$ cat src/rtl/memory_writer.sv
// Burst write controller: takes words over a valid/ready stream and drives a registered RAM write port.
// Optional XOR checksum of accepted words when MEMORY_WRITER_CHECKSUM_EN is defined.
module memory_writer #(
  parameter int A_WIDTH = 4,
  parameter int D_WIDTH = 48
) (
  input  logic               clk,
  input  logic               rst_n,
  input  logic               start,
  input  logic [A_WIDTH-1:0] base_addr,
  input  logic [A_WIDTH:0]   length,
  input  logic               in_valid,
  input  logic [D_WIDTH-1:0] in_data,
  output logic               in_ready,
  output logic [A_WIDTH-1:0] mem_addr,
  output logic [D_WIDTH-1:0] mem_data,
  output logic               mem_we,
  output logic               busy,
  output logic               done
`ifdef MEMORY_WRITER_CHECKSUM_EN
  ,
  output logic [D_WIDTH-1:0] checksum
`endif
);

  typedef enum logic [1:0] {IDLE, WRITE, DONE} state_t;

  state_t             state, state_nxt;
  logic [A_WIDTH-1:0] ptr;
  logic [A_WIDTH:0]   cnt;
  logic               hs;
  logic               start_ok;

  assign in_ready = (state == WRITE);
  assign busy     = (state != IDLE);
  assign done     = (state == DONE);
  assign hs       = in_valid & in_ready;
  assign start_ok = (state == IDLE) & start;

  always_comb begin
    state_nxt = state;
    case (state)
      IDLE:    if (start) state_nxt = (length == '0) ? DONE : WRITE;
      WRITE:   if (hs && cnt == (A_WIDTH+1)'(1)) state_nxt = DONE;
      DONE:    state_nxt = IDLE;
      default: state_nxt = IDLE;
    endcase
  end

  // Write port is registered: a handshake at t shows up on mem_* at t+1.
  always_ff @(posedge clk) begin
    if (!rst_n) begin
      state    <= IDLE;
      ptr      <= '0;
      cnt      <= '0;
      mem_addr <= '0;
      mem_data <= '0;
      mem_we   <= 1'b0;
    end else begin
      state  <= state_nxt;
      mem_we <= hs;
      if (start_ok) begin
        ptr <= base_addr;
        cnt <= length;
      end
      if (hs) begin
        mem_addr <= ptr;
        mem_data <= in_data;
        ptr      <= ptr + 1'b1;
        cnt      <= cnt - 1'b1;
      end
    end
  end

`ifdef MEMORY_WRITER_CHECKSUM_EN
  always_ff @(posedge clk) begin
    if (!rst_n)        checksum <= '0;
    else if (start_ok) checksum <= '0;
    else if (hs)       checksum <= checksum ^ in_data;
  end
`endif

endmodule

$ cat config.mk
export PLATFORM = ihp-sg13g2
export DESIGN_NAME = memory_writer
export DESIGN_NICKNAME = d
export VERILOG_FILES = /design/src/rtl/memory_writer.sv
export SDC_FILE = /design/constraint.sdc
export NUM_CORES = 1
export LEC_CHECK = 0
export BUFFER_PORTS_ARGS = -buffer_cell sg13g2_buf_1
export CORE_UTILIZATION = 45
export CTS_BUF_LIST = sg13g2_buf_8
export CTS_CLUSTER_DIAMETER = 120
export DETAILED_ROUTE_END_ITERATION = 16
export GPL_TIMING_DRIVEN = 1
export HOLD_SLACK_MARGIN = 0.08
export PLACE_DENSITY = 0.74
export SLEW_MARGIN = 15
export SYNTH_ARGS = -nofsm -noshare
export SYNTH_HDL_FRONTEND = slang
export SYNTH_SLANG_ARGS = --single-unit
$ cat constraint.sdc
create_clock -name clk -period 1.9 [get_ports clk]
set_input_delay 0.38 -clock clk [delete_from_list [all_inputs] [get_ports clk]]
set_output_delay 0.38 -clock clk [all_outputs]
set_load 0.05 [all_outputs]
==> results of run 1 <==
[final timing paths]
| kind | start | end | slack, ns | cells past startpoint |
|---|---|---|---|---|
| worst min-delay path | mem_data[6] | mem_data[6] | 0.29 | 2 |
| worst max-delay path | state[0] | in_ready | 0.52 | 3 |
| worst min register to register | mem_data[6] | mem_data[6] | 0.29 | 2 |
| worst max register to register | state[0] | mem_data[22] | 0.60 | 6 |
[layer usage]
metal	wire, um	part of all wire [%]
Metal5	0	0
Metal4	116	1.0
Metal3	4790	42
Metal2	6620	57
[layout make-up]
class                      instances  area (um^2)
clock buffer                      17          401
fill                             627         4390
inverter                           6         32.7
multi-input combinational        217         1900
sequential                        64         3140
tie                               64          464
timing repair buffer             152         1100
[cells in the final DEF (no fill, tap or decap), drive strengths merged]
cell    instances
a21oi          63
a221oi          2
a22oi           2
and2            1
buf           169
dfrbpq         64
inv             6
nand2          57
nand2b          6
nand3          56
nand3b          1
nand4           1
nor2            8
nor2b           2
nor3            5
nor4            1
o21ai           4
or2             4
or3             3
or4             1
tiehi          64
[tightest hold or removal path, delay by kind of cell, from the launching register on]
family	cells	cell delay [ns]
simple gates	1	0.03
flops	1	0.17
compound gates	1	0.05
[kinds of logic after synthesis]
group                  synth area share (%)
other                                 0.138
AND/OR/NAND/NOR                        23.5
AO/OA/AOI/OAI                          12.5
buffers and inverters                  4.47
flip-flops                             59.4
[power by group]
| group | internal, mW | switching (mW) |
|---|---|---|
| combinational | 0.0879 | 0.222 |
| sequential | 1.91 | 0.0239 |
| clock | 0.648 | 0.354 |
[through the flow]
step           hold slack (ns)  instances  setup WS [ns]  power, mW
2_1_floorplan            0.275        376          0.823       2.15
3_3_place_gp             0.284        503          0.530       2.25
3_5_place_dp             0.288        503          0.454       2.26
4_1_cts                  0.296        520          0.496       3.26
5_1_grt                  0.310        520          0.435       3.36
6_report                 0.293        520          0.516       3.24
[state kept, by name (all words and copies together) (netlist names)]
register / count
cnt: 5
mem_addr: 4
ptr: 4
mem_data: 48
mem_we: 1
state: 2
==> impl_metrics.prom, run 1 <==
# TYPE chip_impl_metric gauge
chip_impl_metric{name="dr_total_vias",unit=""} 2679
chip_impl_info{name="cell_with_the_biggest_individual_delay_on_the_critical_path",value="sg13g2_buf_1"} 1
chip_impl_metric{name="sequential_area_share_after_synthesis",unit="%"} 59.4
chip_impl_metric{name="post-route-util",unit="%"} 61.6
chip_impl_metric{name="max_cap_viol_count",unit=""} 0
chip_impl_metric{name="worst_setup_hold_path_clk_slew",unit="ns"} 0.03
chip_impl_metric{name="grt_overflow_total",unit=""} 0
chip_impl_info{name="worst_hold_path_type",value="flip-flop to flip-flop"} 1
chip_impl_metric{name="skew",unit="ns"} 0.00238
chip_impl_metric{name="synthesized_area_divided_by_synthesized_cell_count",unit="um^2"} 16.9
chip_impl_info{name="critPathLaunchType",value="flip-flop"} 1
chip_impl_info{name="yosys.area.top_type",value="sg13g2_dfrbpq_1"} 1
chip_impl_info{name="cts_root_buf",value="sg13g2_buf_8"} 1
chip_impl_metric{name="grt.metal3_usage",unit="%"} 11.9
chip_impl_metric{name="grt_util_metal2",unit="%"} 20.6
chip_impl_metric{name="timing.final.crit_period",unit="ns"} 1.38
chip_impl_metric{name="clock_sink_count",unit=""} 64
chip_impl_metric{name="grt_max_degree",unit=""} 17
chip_impl_metric{name="finalNetCount",unit=""} 583
chip_impl_metric{name="h_tree_depth",unit=""} 4
chip_impl_metric{name="synth.cell_area",unit="um^2"} 5280
chip_impl_metric{name="vdd.ir_drop.worst",unit="mV"} 7.70
chip_impl_metric{name="hold_viol_final",unit=""} 0
chip_impl_metric{name="number_of_max_fanout_violations_in_the_final_report",unit=""} 1
chip_impl_metric{name="cts_repair_resize_count",unit=""} 0
chip_impl_info{name="criticalPathCategory",value="flip-flop to primary output"} 1
chip_impl_metric{name="share_of_final_layout_standard_cells_stronger_than_drive_strength_1",unit="%"} 3.65
chip_impl_metric{name="ctsHoldBuffers",unit=""} 0
chip_impl_metric{name="die_outline_area",unit="um^2"} 20500
chip_impl_metric{name="post_drt_wl_per_cell",unit="um"} 22.2
chip_impl_metric{name="number_of_post_cts_setup_repair_buffers",unit=""} 0
chip_impl_metric{name="syn-instance-count",unit=""} 313
chip_impl_metric{name="cell_area_after_placement",unit="um^2"} 6640
chip_impl_metric{name="grt_antenna_before_repair",unit=""} 0
chip_impl_metric{name="dr.pass1.iters",unit=""} 4
chip_impl_metric{name="p_per_area",unit="nW/um^2"} 461
chip_impl_metric{name="synth-warning-count",unit=""} 1
chip_impl_metric{name="maxClockFrequency",unit="MHz"} 723
chip_impl_metric{name="drt.antenna.violating_nets",unit=""} 0
chip_impl_metric{name="timing.final.crit_share",unit="%"} 72.8
chip_impl_metric{name="synth_top_area_share",unit="%"} 59.4
chip_impl_metric{name="first_iter_violations",unit=""} 107
chip_impl_metric{name="antenna_cells",unit=""} 0
chip_impl_metric{name="tns",unit="ns"} 0
chip_impl_metric{name="detail_route.drc_violations",unit=""} 0
chip_impl_metric{name="cp_max_fo",unit=""} 6
chip_impl_info{name="violated_checks",value="fanout limit"} 1
chip_impl_metric{name="area_added_between_synthesis_and_finish",unit="%"} 33.3
chip_impl_metric{name="finalInstanceArea",unit="um^2"} 7040
chip_impl_metric{name="yosys.cell_types.count",unit=""} 25
chip_impl_metric{name="grt_util_metal4",unit="%"} 0
chip_impl_info{name="path_cells",value="inv_1, nor2_1, buf_1"} 1
chip_impl_info{name="synth.most_common_cell",value="sg13g2_dfrbpq_1"} 1
chip_impl_metric{name="totalWireLength",unit="mm"} 11.5
chip_impl_metric{name="io_buffer_count",unit=""} 116
chip_impl_metric{name="data_required_critical_path",unit="ns"} 1.52
chip_impl_metric{name="well_tap_count",unit=""} 0
chip_impl_metric{name="gp_congestion",unit=""} 0.499
chip_impl_metric{name="fp.dieH",unit="um"} 143
chip_impl_info{name="rsz0062_at_grt",value="no"} 1
chip_impl_metric{name="cts_buffer_count",unit=""} 17
chip_impl_metric{name="coreArea",unit="um^2"} 11400
chip_impl_info{name="synth_top_cells_by_count",value="sg13g2_dfrbpq_1 (64), sg13g2_a21oi_1 (63), sg13g2_nand2_1 (57)"} 1
chip_impl_metric{name="crit_buf_inv",unit=""} 2
chip_impl_metric{name="gr-usage-all-layers",unit="%"} 7.88
chip_impl_metric{name="first_global_vias",unit=""} 2784
chip_impl_metric{name="setup_violations",unit=""} 0
chip_impl_info{name="top_flip_flop_cell_by_instance_count_after_synthesis",value="sg13g2_dfrbpq_1"} 1
chip_impl_metric{name="first_pass_grt_wire_length",unit="mm"} 17.8
chip_impl_metric{name="max-slew-margin-rel",unit="%"} 89.5
chip_impl_metric{name="clk-insertion-delay-late",unit="ns"} 0.22
chip_impl_metric{name="data_arrival_time_of_the_critical_path",unit="ns"} 1.00
chip_impl_metric{name="floorplan.initialDensity",unit="%"} 46.2
chip_impl_info{name="outcome",value="finished, violations left"} 1
chip_impl_info{name="top_usage_layer",value="Metal2"} 1
chip_impl_metric{name="floorplan.die.width",unit="um"} 143
chip_impl_metric{name="core.rowCount",unit=""} 28
chip_impl_info{name="critical_path.endpoint_type",value="primary output"} 1
chip_impl_metric{name="leakage",unit="nW"} 301
chip_impl_metric{name="critical_path.max_stage_delay",unit="ns"} 0.27
chip_impl_metric{name="place.detailed.hpwl",unit="mm"} 9.45
chip_impl_metric{name="pin_count",unit=""} 117
chip_impl_metric{name="postSynthRegisterBits",unit=""} 64
chip_impl_metric{name="timing.final.max_slew_violations",unit=""} 0
chip_impl_metric{name="worst_pin_slew",unit="ns"} 0.264
chip_impl_metric{name="cts.path.max_buffers",unit=""} 2
chip_impl_info{name="synthTopCellsByArea",value="sg13g2_dfrbpq_1 (59%), sg13g2_a21oi_1 (11%), sg13g2_nand3_1 (9.6%)"} 1
chip_impl_info{name="cp_top_family",value="buffers and inverters"} 1
chip_impl_metric{name="route.detailed.vias_per_inst",unit=""} 5.15
chip_impl_info{name="tritoncts",value="built"} 1
(Power assumes the default switching activity.)
==> run 2, diff against run 1 <==
==> constraint.sdc (replaced) <==
create_clock -name clk -period 1.4 [get_ports clk]
set_input_delay 0.28 -clock clk [delete_from_list [all_inputs] [get_ports clk]]
set_output_delay 0.28 -clock clk [all_outputs]
set_load 0.05 [all_outputs]
==> impl_metrics.prom, run 2 (synthesized netlist as in run 1, its figures left out) <==
# TYPE chip_impl_metric gauge
chip_impl_metric{name="cts.path.max_buffers",unit=""} 2
chip_impl_info{name="rsz0062_at_grt",value="no"} 1
chip_impl_metric{name="grt_antenna_before_repair",unit=""} 0
chip_impl_metric{name="clk-insertion-delay-late",unit="ns"} 0.22
chip_impl_info{name="critical_path.endpoint_type",value="primary output"} 1
chip_impl_metric{name="first_iter_violations",unit=""} 146
chip_impl_metric{name="data_required_critical_path",unit="ns"} 1.12
chip_impl_info{name="layout_commonest_cell",value="sg13g2_buf_1"} 1
chip_impl_metric{name="h_tree_depth",unit=""} 4
chip_impl_info{name="top_usage_layer",value="Metal2"} 1
chip_impl_info{name="tritoncts",value="built"} 1
chip_impl_metric{name="ctsHoldBuffers",unit=""} 0
chip_impl_metric{name="setup_violations",unit=""} 0
chip_impl_metric{name="die_outline_area",unit="um^2"} 20500
chip_impl_metric{name="timing.final.crit_share",unit="%"} 87.6
chip_impl_metric{name="place.detailed.hpwl",unit="mm"} 9.48
chip_impl_metric{name="number_of_max_fanout_violations_in_the_final_report",unit=""} 1
chip_impl_info{name="criticalPathCategory",value="flip-flop to primary output"} 1
chip_impl_metric{name="hold_viol_final",unit=""} 0
chip_impl_metric{name="worst_pin_slew",unit="ns"} 0.244
chip_impl_metric{name="post-route-util",unit="%"} 62.0
chip_impl_info{name="critPathLaunchType",value="flip-flop"} 1
chip_impl_metric{name="maxClockFrequency",unit="MHz"} 815
chip_impl_metric{name="max-slew-margin-rel",unit="%"} 90.3
chip_impl_metric{name="finalNetCount",unit=""} 584
chip_impl_metric{name="critical_path.max_stage_delay",unit="ns"} 0.22
chip_impl_metric{name="area_added_between_synthesis_and_finish",unit="%"} 34.3
chip_impl_metric{name="largest_reg_flops",unit=""} 48
chip_impl_info{name="max_flop_register",value="mem_data"} 1
chip_impl_metric{name="antenna_cells",unit=""} 0
chip_impl_metric{name="grt_overflow_total",unit=""} 0
chip_impl_metric{name="hold_slack",unit="ns"} 0.225
chip_impl_metric{name="timing.final.crit_period",unit="ns"} 1.23
chip_impl_metric{name="post_drt_wl_per_cell",unit="um"} 22.1
chip_impl_metric{name="core.rowCount",unit=""} 28
chip_impl_metric{name="gp_congestion",unit=""} 0.500
chip_impl_info{name="cts_root_buf",value="sg13g2_buf_8"} 1
chip_impl_metric{name="totalWireLength",unit="mm"} 11.5
chip_impl_info{name="outcome",value="finished, violations left"} 1
chip_impl_metric{name="floorplan.initialDensity",unit="%"} 46.2
chip_impl_metric{name="max_cap_viol_count",unit=""} 0
chip_impl_metric{name="route.detailed.vias_per_inst",unit=""} 5.12
chip_impl_metric{name="nFillCells",unit=""} 633
chip_impl_metric{name="worst_setup_hold_path_clk_slew",unit="ns"} 0.03
chip_impl_metric{name="grt_max_degree",unit=""} 17
chip_impl_metric{name="grt_util_metal4",unit="%"} 0
chip_impl_metric{name="share_of_final_layout_standard_cells_stronger_than_drive_strength_1",unit="%"} 4.99
chip_impl_metric{name="first_pass_grt_wire_length",unit="mm"} 18.0
chip_impl_metric{name="drt.antenna.violating_nets",unit=""} 0
chip_impl_metric{name="detail_route.drc_violations",unit=""} 0
chip_impl_metric{name="floorplan.die.width",unit="um"} 143
chip_impl_info{name="path_cells",value="inv_1, nor2_1, buf_8, buf_1"} 1
chip_impl_metric{name="clock_sink_count",unit=""} 64
chip_impl_metric{name="grt.metal3_usage",unit="%"} 11.3
chip_impl_metric{name="coreArea",unit="um^2"} 11400
chip_impl_info{name="largest_registers",value="mem_data x48, cnt x5"} 1
chip_impl_metric{name="cts_buffer_count",unit=""} 17
chip_impl_metric{name="grt_util_metal2",unit="%"} 21.8
chip_impl_metric{name="cp_max_fo",unit=""} 8
chip_impl_metric{name="cts_repair_resize_count",unit=""} 0
chip_impl_metric{name="tns",unit="ns"} 0
chip_impl_metric{name="io_buffer_count",unit=""} 116
chip_impl_metric{name="number_of_post_cts_setup_repair_buffers",unit=""} 0
chip_impl_metric{name="gr-usage-all-layers",unit="%"} 7.96
chip_impl_metric{name="first_global_vias",unit=""} 2787
chip_impl_metric{name="skew",unit="ns"} 0.00577
chip_impl_metric{name="fp.dieH",unit="um"} 143
chip_impl_metric{name="vdd.ir_drop.worst",unit="mV"} 5.09
chip_impl_metric{name="finalInstanceArea",unit="um^2"} 7090
chip_impl_metric{name="well_tap_count",unit=""} 0
chip_impl_metric{name="pin_count",unit=""} 117
chip_impl_metric{name="timing.final.max_slew_violations",unit=""} 0
chip_impl_info{name="violated_checks",value="fanout limit"} 1
chip_impl_metric{name="data_arrival_time_of_the_critical_path",unit="ns"} 0.95
chip_impl_metric{name="dr_total_vias",unit=""} 2669
chip_impl_info{name="cell_with_the_biggest_individual_delay_on_the_critical_path",value="sg13g2_dfrbpq_1"} 1
chip_impl_info{name="final_cell_mix",value="sg13g2_buf_1 (146), sg13g2_dfrbpq_1 (64), sg13g2_tiehi (64), sg13g2_a21oi_1 (63), sg13g2_nand2_1 (57)"} 1
chip_impl_info{name="worst_hold_path_type",value="input port to flip-flop"} 1
chip_impl_metric{name="leakage",unit="nW"} 297
chip_impl_metric{name="dr.pass1.iters",unit=""} 4
chip_impl_metric{name="cell_area_after_placement",unit="um^2"} 6690
chip_impl_metric{name="p_per_area",unit="nW/um^2"} 624
run 2: changes by cell type in the layout (fill, tap and decap cells not counted), sizes merged:
| cell | previous run | this run |
|---|---|---|
| buf | 169 | 170 |
run 2: area by class of cell:
| class | count | area (um^2) | area share [%] |
|---|---|---|---|
| Tie cell | 64 | 464 | 6.55 |
| Clock buffer | 17 | 401 | 5.66 |
| Inverter | 6 | 32.7 | 0.461 |
| Multi-Input combinational cell | 217 | 1900 | 26.8 |
| Timing Repair Buffer | 153 | 1150 | 16.3 |
| Sequential cell | 64 | 3140 | 44.2 |
run 2: path summary, 6_finish.rpt:
check	end	cells after the start	from	slack, ns
min reg2reg	mem_data[6]	2	mem_data[6]	0.29
max reg2reg	mem_data[15]	6	state[0]	0.22
min	mem_data[19]	3	in_data[19]	0.22
max	in_ready	4	state[0]	0.17
run 2: routing by layer:
| layer | vias to the layer above | wire, um |
|---|---|---|
| Metal1 | 1478 | - |
| Metal2 | 1147 | 6730 |
| Metal3 | 44 | 4610 |
| Metal4 | 0 | 145 |
| Metal5 | - | 0 |
run 2: report_power, final:
part	switching, mW	internal, mW	total (mW)
Clock	0.489	0.880	1.37
Sequential	0.0319	2.59	2.62
Combinational	0.301	0.128	0.430
Total	0.822	3.60	4.42
run 2: through the flow:
stage	power, mW	std cells	setup WS [ns]
floorplan	2.92	376	0.396
CTS	4.44	521	0.151
global route	4.58	521	0.0855
finish	4.42	521	0.174
detailed placement	3.07	504	0.160
global placement	3.06	504	0.225
run 2: worst max-delay path: cells and delay by family, from the launching register on:
kind	cells	cell delay [ns]
simple gates	1	0.11
buf+inv	3	0.40
flops	1	0.22
==> run 3, diff against run 2 <==
--- a/config.mk
+++ b/config.mk
@@ -5,6 +5,7 @@
 export SDC_FILE = /design/constraint.sdc
 export NUM_CORES = 1
 export LEC_CHECK = 0
+export ABC_AREA = 1
 export BUFFER_PORTS_ARGS = -buffer_cell sg13g2_buf_1
 export CORE_UTILIZATION = 45
 export CTS_BUF_LIST = sg13g2_buf_8
==> impl_metrics.prom, run 3 <==
# TYPE chip_impl_metric gauge
chip_impl_metric{name="grt_overflow_total",unit=""} 0
chip_impl_metric{name="synthesized_area_divided_by_synthesized_cell_count",unit="um^2"} 16.2
chip_impl_metric{name="grt_antenna_before_repair",unit=""} 0
chip_impl_metric{name="cts_repair_resize_count",unit=""} 0
chip_impl_info{name="outcome",value="finished, violations left"} 1
chip_impl_metric{name="floorplan.initialDensity",unit="%"} 46.6
chip_impl_metric{name="maxClockFrequency",unit="MHz"} 883
chip_impl_metric{name="setup_violations",unit=""} 0
chip_impl_info{name="synth_top_cells_by_count",value="sg13g2_dfrbpq_1 (64), sg13g2_inv_1 (64), sg13g2_a21oi_1 (62)"} 1
chip_impl_metric{name="final_critical_path_setup_slack",unit="ns"} 0.268
chip_impl_metric{name="number_of_post_cts_setup_repair_buffers",unit=""} 0
chip_impl_metric{name="fp.dieH",unit="um"} 144
chip_impl_info{name="rsz0062_at_grt",value="no"} 1
chip_impl_metric{name="cts.path.max_buffers",unit=""} 2
chip_impl_metric{name="first_iter_violations",unit=""} 89
chip_impl_info{name="cts_root_buf",value="sg13g2_buf_8"} 1
chip_impl_info{name="synthTopCellsByArea",value="sg13g2_dfrbpq_1 (59%), sg13g2_a21oi_1 (11%), sg13g2_o21ai_1 (9.8%)"} 1
chip_impl_info{name="tritoncts",value="built"} 1
chip_impl_info{name="final_cell_mix",value="sg13g2_buf_1 (143), sg13g2_inv_1 (64), sg13g2_dfrbpq_1 (64), sg13g2_tiehi (64), sg13g2_a21oi_1 (62)"} 1
chip_impl_metric{name="postSynthRegisterBits",unit=""} 64
chip_impl_metric{name="first_global_vias",unit=""} 2662
chip_impl_metric{name="floorplan.die.width",unit="um"} 144
chip_impl_metric{name="power",unit="mW"} 4.65
chip_impl_metric{name="yosys.cell_types.count",unit=""} 22
chip_impl_info{name="worst_hold_path_type",value="input port to flip-flop"} 1
chip_impl_metric{name="well_tap_count",unit=""} 0
chip_impl_info{name="layout_commonest_cell",value="sg13g2_buf_1"} 1
chip_impl_metric{name="max-slew-margin-rel",unit="%"} 90.1
chip_impl_metric{name="number_of_max_fanout_violations_in_the_final_report",unit=""} 1
chip_impl_metric{name="core.rowCount",unit=""} 28
chip_impl_metric{name="io_buffer_count",unit=""} 116
chip_impl_metric{name="worst_pin_slew",unit="ns"} 0.247
chip_impl_metric{name="wl_metal3",unit="mm"} 4.54
chip_impl_metric{name="data_arrival_time_of_the_critical_path",unit="ns"} 0.85
chip_impl_metric{name="place.detailed.hpwl",unit="mm"} 8.99
chip_impl_metric{name="coreArea",unit="um^2"} 11500
chip_impl_metric{name="tns",unit="ns"} 0
chip_impl_metric{name="max_cap_viol_count",unit=""} 0
chip_impl_metric{name="wl_metal2",unit="mm"} 6.04
chip_impl_info{name="yosys.area.top_type",value="sg13g2_dfrbpq_1"} 1
chip_impl_metric{name="antenna_cells",unit=""} 0
chip_impl_metric{name="timing.final.crit_share",unit="%"} 80.9
chip_impl_metric{name="first_pass_grt_wire_length",unit="mm"} 17.0
chip_impl_metric{name="synth.cell_area",unit="um^2"} 5350
chip_impl_info{name="critPathLaunchType",value="flip-flop"} 1
chip_impl_metric{name="share_of_final_layout_standard_cells_stronger_than_drive_strength_1",unit="%"} 5.96
chip_impl_metric{name="cp_max_fo",unit=""} 7
chip_impl_metric{name="detail_route.drc_violations",unit=""} 0
chip_impl_metric{name="ctsHoldBuffers",unit=""} 0
chip_impl_metric{name="grt_max_degree",unit=""} 17
chip_impl_metric{name="syn-instance-count",unit=""} 330
chip_impl_metric{name="gp_congestion",unit=""} 0.525
chip_impl_metric{name="preCtsSetupSlack",unit="ns"} 0.193
chip_impl_metric{name="metal4_length",unit="um"} 248
chip_impl_info{name="largest_registers",value="mem_data x48, cnt x5"} 1
chip_impl_metric{name="route.detailed.vias_per_inst",unit=""} 4.85
chip_impl_metric{name="data_required_critical_path",unit="ns"} 1.12
chip_impl_metric{name="dr.pass1.iters",unit=""} 4
chip_impl_metric{name="hold_viol_final",unit=""} 0
chip_impl_metric{name="pin_count",unit=""} 117
chip_impl_metric{name="cts_buffer_count",unit=""} 17
chip_impl_metric{name="worst_setup_hold_path_clk_slew",unit="ns"} 0.03
chip_impl_info{name="violated_checks",value="fanout limit"} 1
chip_impl_metric{name="finalNetCount",unit=""} 600
chip_impl_metric{name="clk-insertion-delay-late",unit="ns"} 0.22
chip_impl_metric{name="largest_reg_flops",unit=""} 48
chip_impl_metric{name="synth_top_area_share",unit="%"} 58.6
chip_impl_info{name="criticalPathCategory",value="flip-flop to primary output"} 1
chip_impl_metric{name="synth-warning-count",unit=""} 1
chip_impl_metric{name="totalWireLength",unit="mm"} 10.8
chip_impl_metric{name="dr_total_vias",unit=""} 2606
chip_impl_metric{name="vdd.ir_drop.worst",unit="mV"} 9.71
chip_impl_metric{name="leakage",unit="nW"} 310
chip_impl_metric{name="clock_sink_count",unit=""} 64
chip_impl_metric{name="nFillCells",unit=""} 625
chip_impl_metric{name="timing.final.max_slew_violations",unit=""} 0
chip_impl_metric{name="post-route-util",unit="%"} 61.5
chip_impl_info{name="max_flop_register",value="mem_data"} 1
chip_impl_metric{name="p_per_area",unit="nW/um^2"} 659
chip_impl_metric{name="sequential_area_share_after_synthesis",unit="%"} 58.6
chip_impl_metric{name="skew",unit="ns"} 0.00352
chip_impl_info{name="critical_path.endpoint_type",value="primary output"} 1
chip_impl_metric{name="gr-usage-all-layers",unit="%"} 7.39
chip_impl_metric{name="area_added_between_synthesis_and_finish",unit="%"} 31.9
chip_impl_metric{name="drt.antenna.violating_nets",unit=""} 0
chip_impl_metric{name="post_drt_wl_per_cell",unit="um"} 20.2
chip_impl_metric{name="die_outline_area",unit="um^2"} 20800
chip_impl_metric{name="timing.final.crit_period",unit="ns"} 1.13
chip_impl_info{name="top_flip_flop_cell_by_instance_count_after_synthesis",value="sg13g2_dfrbpq_1"} 1
chip_impl_metric{name="h_tree_depth",unit=""} 4
[run 3: cell count changes after synthesis, sizes merged, moves of 2 or more]
cell	previous run	this run
inv	6	66
o21ai	4	58
nand3	56	5
nand2	57	17
nor2	8	19
buf	25	20
or2	4	0
nor2b	2	5
or3	3	0
a221oi	2	0
xnor2	0	2
[run 3: area by class of cell]
type | count | area, um^2 | share of cell area [%]
Sequential cell | 64 | 3140 | 44.4
Clock buffer | 17 | 401 | 5.68
Inverter | 66 | 363 | 5.14
Multi-Input combinational cell | 179 | 1610 | 22.8
Tie cell | 64 | 464 | 6.58
Timing Repair Buffer | 147 | 1090 | 15.4
[run 3: cells by family after synthesis]
group / count (synthesis) / share of synthesized area [%]
buf+inv: 86 / 11.3
xor+xnor: 2 / 0.542
other cells: 1 / 0.136
compound gates: 121 / 20.5
flops: 64 / 58.6
simple gates: 56 / 8.95
[run 3: power by group]
group          switching, mW  internal [mW]
clock network          0.484          0.880
logic                  0.421          0.161
registers             0.0476           2.66
total                  0.952           3.70
[run 3: path summary, 6_finish.rpt]
check                from      endpoint  slack [ns]  cells past startpoint
max              state[0]      in_ready        0.27                      3
min             length[2]        cnt[2]        0.25                      3
max reg2reg      state[0]  mem_data[26]        0.28                      6
min reg2reg  mem_data[10]  mem_data[10]        0.28                      2
[run 3: layer usage]
layer | part of all wire (%) | track usage [%] | vias to the layer above
Metal3 | 42 | 10.9 | 39
Metal1 | - | - | 1458
Metal5 | 0 | 0 | -
Metal4 | 2.3 | 0 | 0
Metal2 | 56 | 19.8 | 1109
[run 3: per-stage QoR]
stage | cell area, um^2 | cells | hold slack (ns)
6_report | 7060 | 537 | 0.249
4_1_cts | 7060 | 537 | 0.243
3_5_place_dp | 6660 | 520 | 0.277
3_3_place_gp | 6660 | 520 | 0.273
2_1_floorplan | 5810 | 393 | 0.276
5_1_grt | 7060 | 537 | 0.242
[run 3: critical path, cell delays in order (launching register included)]
cell             delay, ns
sg13g2_dfrbpq_1       0.25
sg13g2_nand2_1        0.11
sg13g2_inv_1          0.06
sg13g2_buf_1          0.21
